$ cat config.mk
export PLATFORM = asap7
export DESIGN_NAME = pq_sort_ctl
export DESIGN_NICKNAME = d
export VERILOG_FILES = /design/src/rtl/pq_sort_ctl.sv
export SDC_FILE = /design/constraint.sdc
export NUM_CORES = 1
export LEC_CHECK = 0
export ABC_AREA = 1
export BUFFER_PORTS_ARGS = -buffer_cell BUFx4_ASAP7_75t_R
export CAP_MARGIN = 20
export CORE_MARGIN = 1.2
export CORE_UTILIZATION = 39
export CORNER = BC
export DETAILED_ROUTE_END_ITERATION = 12
export HOLD_SLACK_MARGIN = 10.0
export PLACE_DENSITY_LB_ADDON = 0.3
export REMOVE_ABC_BUFFERS = 1
export SYNTH_ARGS = -nofsm -noshare
export SYNTH_HDL_FRONTEND = slang
export SYNTH_SLANG_ARGS = --single-unit
export TNS_END_PERCENT = 10
$ cat constraint.sdc
# times in ps, capacitances in fF
create_clock -name clk -period 180 [get_ports clk]
set_input_delay 27 -clock clk [delete_from_list [all_inputs] [get_ports clk]]
set_output_delay 27 -clock clk [all_outputs]
set_load 2 [all_outputs]
$ cat src/rtl/pq_sort_ctl.sv
// Batch sort controller wrapped around an external priority queue.
// Each input batch (closed by s_last, or cut at CAP entries) is pushed into the queue
// in LOAD, then popped back out in key order in DRAIN. The pop path is combinational,
// so the queue's head appears on m_kv in the same cycle it becomes valid.
module pq_sort_ctl #(
  parameter int unsigned KW  = 16,
  parameter int unsigned VW  = 16,
  parameter int unsigned CAP = 8,
  localparam int unsigned CW = $clog2(CAP + 1),
  localparam int unsigned DW = KW + VW
) (
  input  logic          clk,
  input  logic          rst,
  // unsorted input stream
  input  logic          s_valid,
  output logic          s_ready,
  input  logic [DW-1:0] s_kv,
  input  logic          s_last,
  // sorted output stream
  output logic          m_valid,
  input  logic          m_ready,
  output logic [DW-1:0] m_kv,
  output logic          m_last,
  // queue push side
  output logic          pq_ivalid,
  input  logic          pq_irdy,
  output logic [DW-1:0] pq_idata,
  input  logic          pq_full,
  input  logic          pq_busy,
  // queue pop side
  input  logic          pq_ovalid,
  output logic          pq_ordy,
  input  logic [DW-1:0] pq_odata,
  // status
  output logic [CW-1:0] batch_cnt,
  output logic          trunc,
  output logic [15:0]   batches
);

  typedef enum logic [0:0] {StLoad, StDrain} state_e;

  localparam logic [CW-1:0] CapCnt = CW'(CAP);
  localparam logic [CW-1:0] OneCnt = CW'(1);

  state_e        state_q, state_d;
  logic [CW-1:0] cnt_q, cnt_d;
  logic          trunc_q, trunc_d;
  logic [15:0]   batches_q, batches_d;
  logic          accept;
  logic          pop;

  // Handshake decode and next-state; rst gates the handshake outputs so they read zero
  // for the whole reset window, not just after the state register settles.
  always_comb begin
    state_d   = state_q;
    cnt_d     = cnt_q;
    trunc_d   = trunc_q;
    batches_d = batches_q;
    s_ready   = 1'b0;
    pq_ivalid = 1'b0;
    pq_idata  = s_kv;
    m_valid   = 1'b0;
    m_kv      = '0;
    m_last    = 1'b0;
    pq_ordy   = 1'b0;
    accept    = 1'b0;
    pop       = 1'b0;
    unique case (state_q)
      StLoad: begin
        // pq_full in LOAD is a sizing fault: stall the input rather than overflow
        s_ready   = rst & pq_irdy & ~pq_busy & ~pq_full;
        accept    = s_valid & s_ready;
        pq_ivalid = accept;
        if (accept) begin
          cnt_d = cnt_q + OneCnt;
          if (s_last || (cnt_d == CapCnt)) begin
            state_d = StDrain;
            trunc_d = ~s_last;
          end
        end
      end
      StDrain: begin
        m_valid = rst & pq_ovalid & ~pq_busy;
        m_kv    = pq_odata;
        m_last  = m_valid & (cnt_q == OneCnt);
        pop     = m_valid & m_ready;
        pq_ordy = pop;
        if (pop) begin
          cnt_d = cnt_q - OneCnt;
          if (cnt_q == OneCnt) begin
            state_d   = StLoad;
            batches_d = batches_q + 16'd1;
          end
        end
      end
      default: state_d = StLoad;
    endcase
  end

  // State and status registers.
  always_ff @(posedge clk or negedge rst) begin
    if (!rst) begin
      state_q   <= StLoad;
      cnt_q     <= '0;
      trunc_q   <= 1'b0;
      batches_q <= '0;
    end else begin
      state_q   <= state_d;
      cnt_q     <= cnt_d;
      trunc_q   <= trunc_d;
      batches_q <= batches_d;
    end
  end

  assign batch_cnt = cnt_q;
  assign trunc     = trunc_q;
  assign batches   = batches_q;

endmodule

==> flow_metrics.tcl <==
set metrics [dict create \
    yosysTopAreaCellShare_pct 28.6 \
    nets 433 \
    ir_drop_mv 6.31 \
    port_buffers 98 \
    postSynthCellCount 248 \
    path_class "reg -> out" \
    cp_max_fo 16 \
    synth_compound_area_share_pct 7.20 \
    cp_slowest_cell "DFFASRHQNx1" \
    dr.first_iter.drc_count 29 \
    r2r_start "state_q$_DFF_PN0_" \
    report.final.setup_viol 32 \
    grt_max_degree 17 \
    synth_top_cell_by_area "DFFASRHQNx1" \
    overflow 0 \
    pin_count 163 \
    dieArea_um2 122 \
    yosysWarnings 1 \
    grt_pass1_vias 2353 \
    track_usage_pct 8.05 \
    outcome "finished, violations left" \
    start_util_pct 40.6 \
    stdcell_count 420 \
    post-route-period-util_pct 104 \
    routed_wl_um 807 \
    wl_m3_um 302 \
    synth-seq-cells 22 \
    dr.pass1.iters 4 \
    finalPower_mw 1.26 \
    r2r-end "batch_cnt[2]$_DFFE_PN0P_" \
    synth_comb_area_leader "simple AND/OR/NAND/NOR gates" \
    synth-seq-area-share_pct 28.6 \
    ant_nets 0 \
    cp.depth 5 \
    drt-m2-wl_um 221 \
    worstSetupStartpoint "state_q$_DFF_PN0_" \
    place_inst 406 \
    vias 2303 \
    critPathMaxStageDelay_ps 46 \
    reg2reg_depth 10 \
    clk_pin_slew_worst_paths_ps 26 \
    drc 0 \
    coreArea_um2 71.9 \
    std_cell_rows 31 \
    synthSimpleGateAreaFrac_pct 39.8 \
    place.gp.congestion 0.531 \
    wl_per_cell_um 1.92 \
    synth_area_leaders "DFFASRHQNx1, AND2x2, BUFx2" \
    dieWidth_um 11.0 \
    violations "setup timing" \
    design_area_um2 43.0 \
    path_delay_family "buffers and inverters" \
    cts-root-buf "BUFx2" \
    htreeDepth 1 \
    syn_area_um2 29.2 \
    startpoint_type "register" \
    drive_gt1_share_pct 57.0 \
    grt_pass1_wl_um 1230 \
    crit_buf_inv 4 \
    slew_headroom_pct 86.0 \
    leakagePower_nw 28.9 \
    yosys_most_used_dff "DFFASRHQNx1" \
    critPathRequiredTime_ps 153 \
    final_util_pct 59.9 \
    numCtsBuffers 3 \
    synthMostInstantiatedCell "AND2x2" \
    r2r_slack_ps 0.4 \
    synth_adder_area_share_pct 0 \
    async_flop_share_pct 100 \
    rsz0062_at_grt "yes" \
    ys_types 26 \
    diodes 0 \
    synth_xor_area_share_pct 7.75 \
    crit_chain "BUFx6f -> INVx6 -> BUFx12f -> AND2x2 -> BUFx4" \
    syn_area_per_cell_um2 0.118 \
    finClkSkew_ps 2.90 \
    cts_buffer_depth 2 \
    hpwl_um 691 \
    chipHeight_um 11.0 \
    worstMarginPinSlew_ps 44.8 \
    drv_slew 0 \
    max_cap_violations 0 \
    crit_arrival_ps 161 \
    dpl-instance-area_um2 40.4 \
    cts.sinks 22 \
    place_ws_ps 10.2 \
    clock.fmax_mhz 5320 \
    ys_top_cells_by_count "AND2x2, BUFx2, INVx1, NOR2x1, NAND2x1" \
    min_path_type "in -> async" \
    worst_setup_path_end_kind "output pin" \
    cellPowerDensity_mw_per_mm2 29400 \
    crit_end "m_kv[7]" \
    tns_ps -116 \
    cts_tree "done" \
    whs_ps 13.7 \
    timing.final.crit_period_ps 188 \
    clk_latency_ps 35 \
    finalWorstSetupSlack_ps -8.10 \
    dr_wl_m4_um 154 \
    viasPerCell 5.48 \
    synthToLayoutAreaGrowth_pct 47.5 \
    finalHoldViolations 0 \
]
[worst min-delay path, cell delays in order]
cell   delay [ps]
BUFx2          10
BUFx4          19
BUFx3          17
[placed cells by master, fill, tap and decap left out, types with 13 or more instances in the layout]
cell type,n
BUFx4,76
AND2x2,35
INVx1,29
NOR2x1,25
BUFx3,23
NAND2x1,22
DFFASRHQNx1,22
TIEHIx1,22
BUFx6f,22
XOR2x2,13
[routing by layer]
layer	GRT usage, %	vias to the layer above	share of wire (%)
M1	-	902	-
M2	12.8	1097	27
M3	12.8	153	37
M4	8.20	111	19
M5	4.20	38	10
M6	4.57	2	5.6
M7	0	-	0
[registers in the layout, summed over array words and instances, names as in the netlist]
| signal | cells |
|---|---|
| batches | 16 |
| state_q | 1 |
| trunc | 1 |
| batch_cnt | 4 |
[repair_timing]
item	4_1_cts	5_1_grt
hold endpoints to repair	17	0
hold buffers	1	0
setup buffers	7	1
gates cloned	2	0
endpoints found under the setup margin	36	36
gates resized for setup	54	4
pin swaps	4	4
[how the worst min path moves through the flow]
stage	from	depth (start not counted)	end
finish	rst	3	state_q$_DFF_PN0_
global route	rst	3	state_q$_DFF_PN0_
CTS	rst	3	state_q$_DFF_PN0_
detailed placement	rst	2	state_q$_DFF_PN0_
global placement	rst	2	state_q$_DFF_PN0_
floorplan	rst	0	batch_cnt[0]$_DFFE_PN0P_
[final cells by class]
| class | instances | area (um2) |
|---|---|---|
| Clock buffer | 3 | 0.219 |
| Fill cell | 390 | 28.8 |
| Inverter | 37 | 1.82 |
| Multi-Input combinational cell | 148 | 16.2 |
| Sequential cell | 22 | 8.34 |
| Tap cell | 62 | 1.81 |
| Tie cell | 22 | 0.962 |
| Timing Repair Buffer | 126 | 13.7 |
[cell families after synthesis]
logic type,after synthesis
simple gates,114
buf+inv,77
flops,22
compound gates,20
xor+xnor,14
other cells,1
[power by group]
group / switching, mW / total (mW) / internal [mW] / leakage (nW)
Combinational: 0.410 / 0.941 / 0.531 / 26.3
Clock: 0.0548 / 0.0777 / 0.0229 / 0.130
Sequential: 0.0432 / 0.246 / 0.203 / 2.50
(Power assumes the default switching activity.)
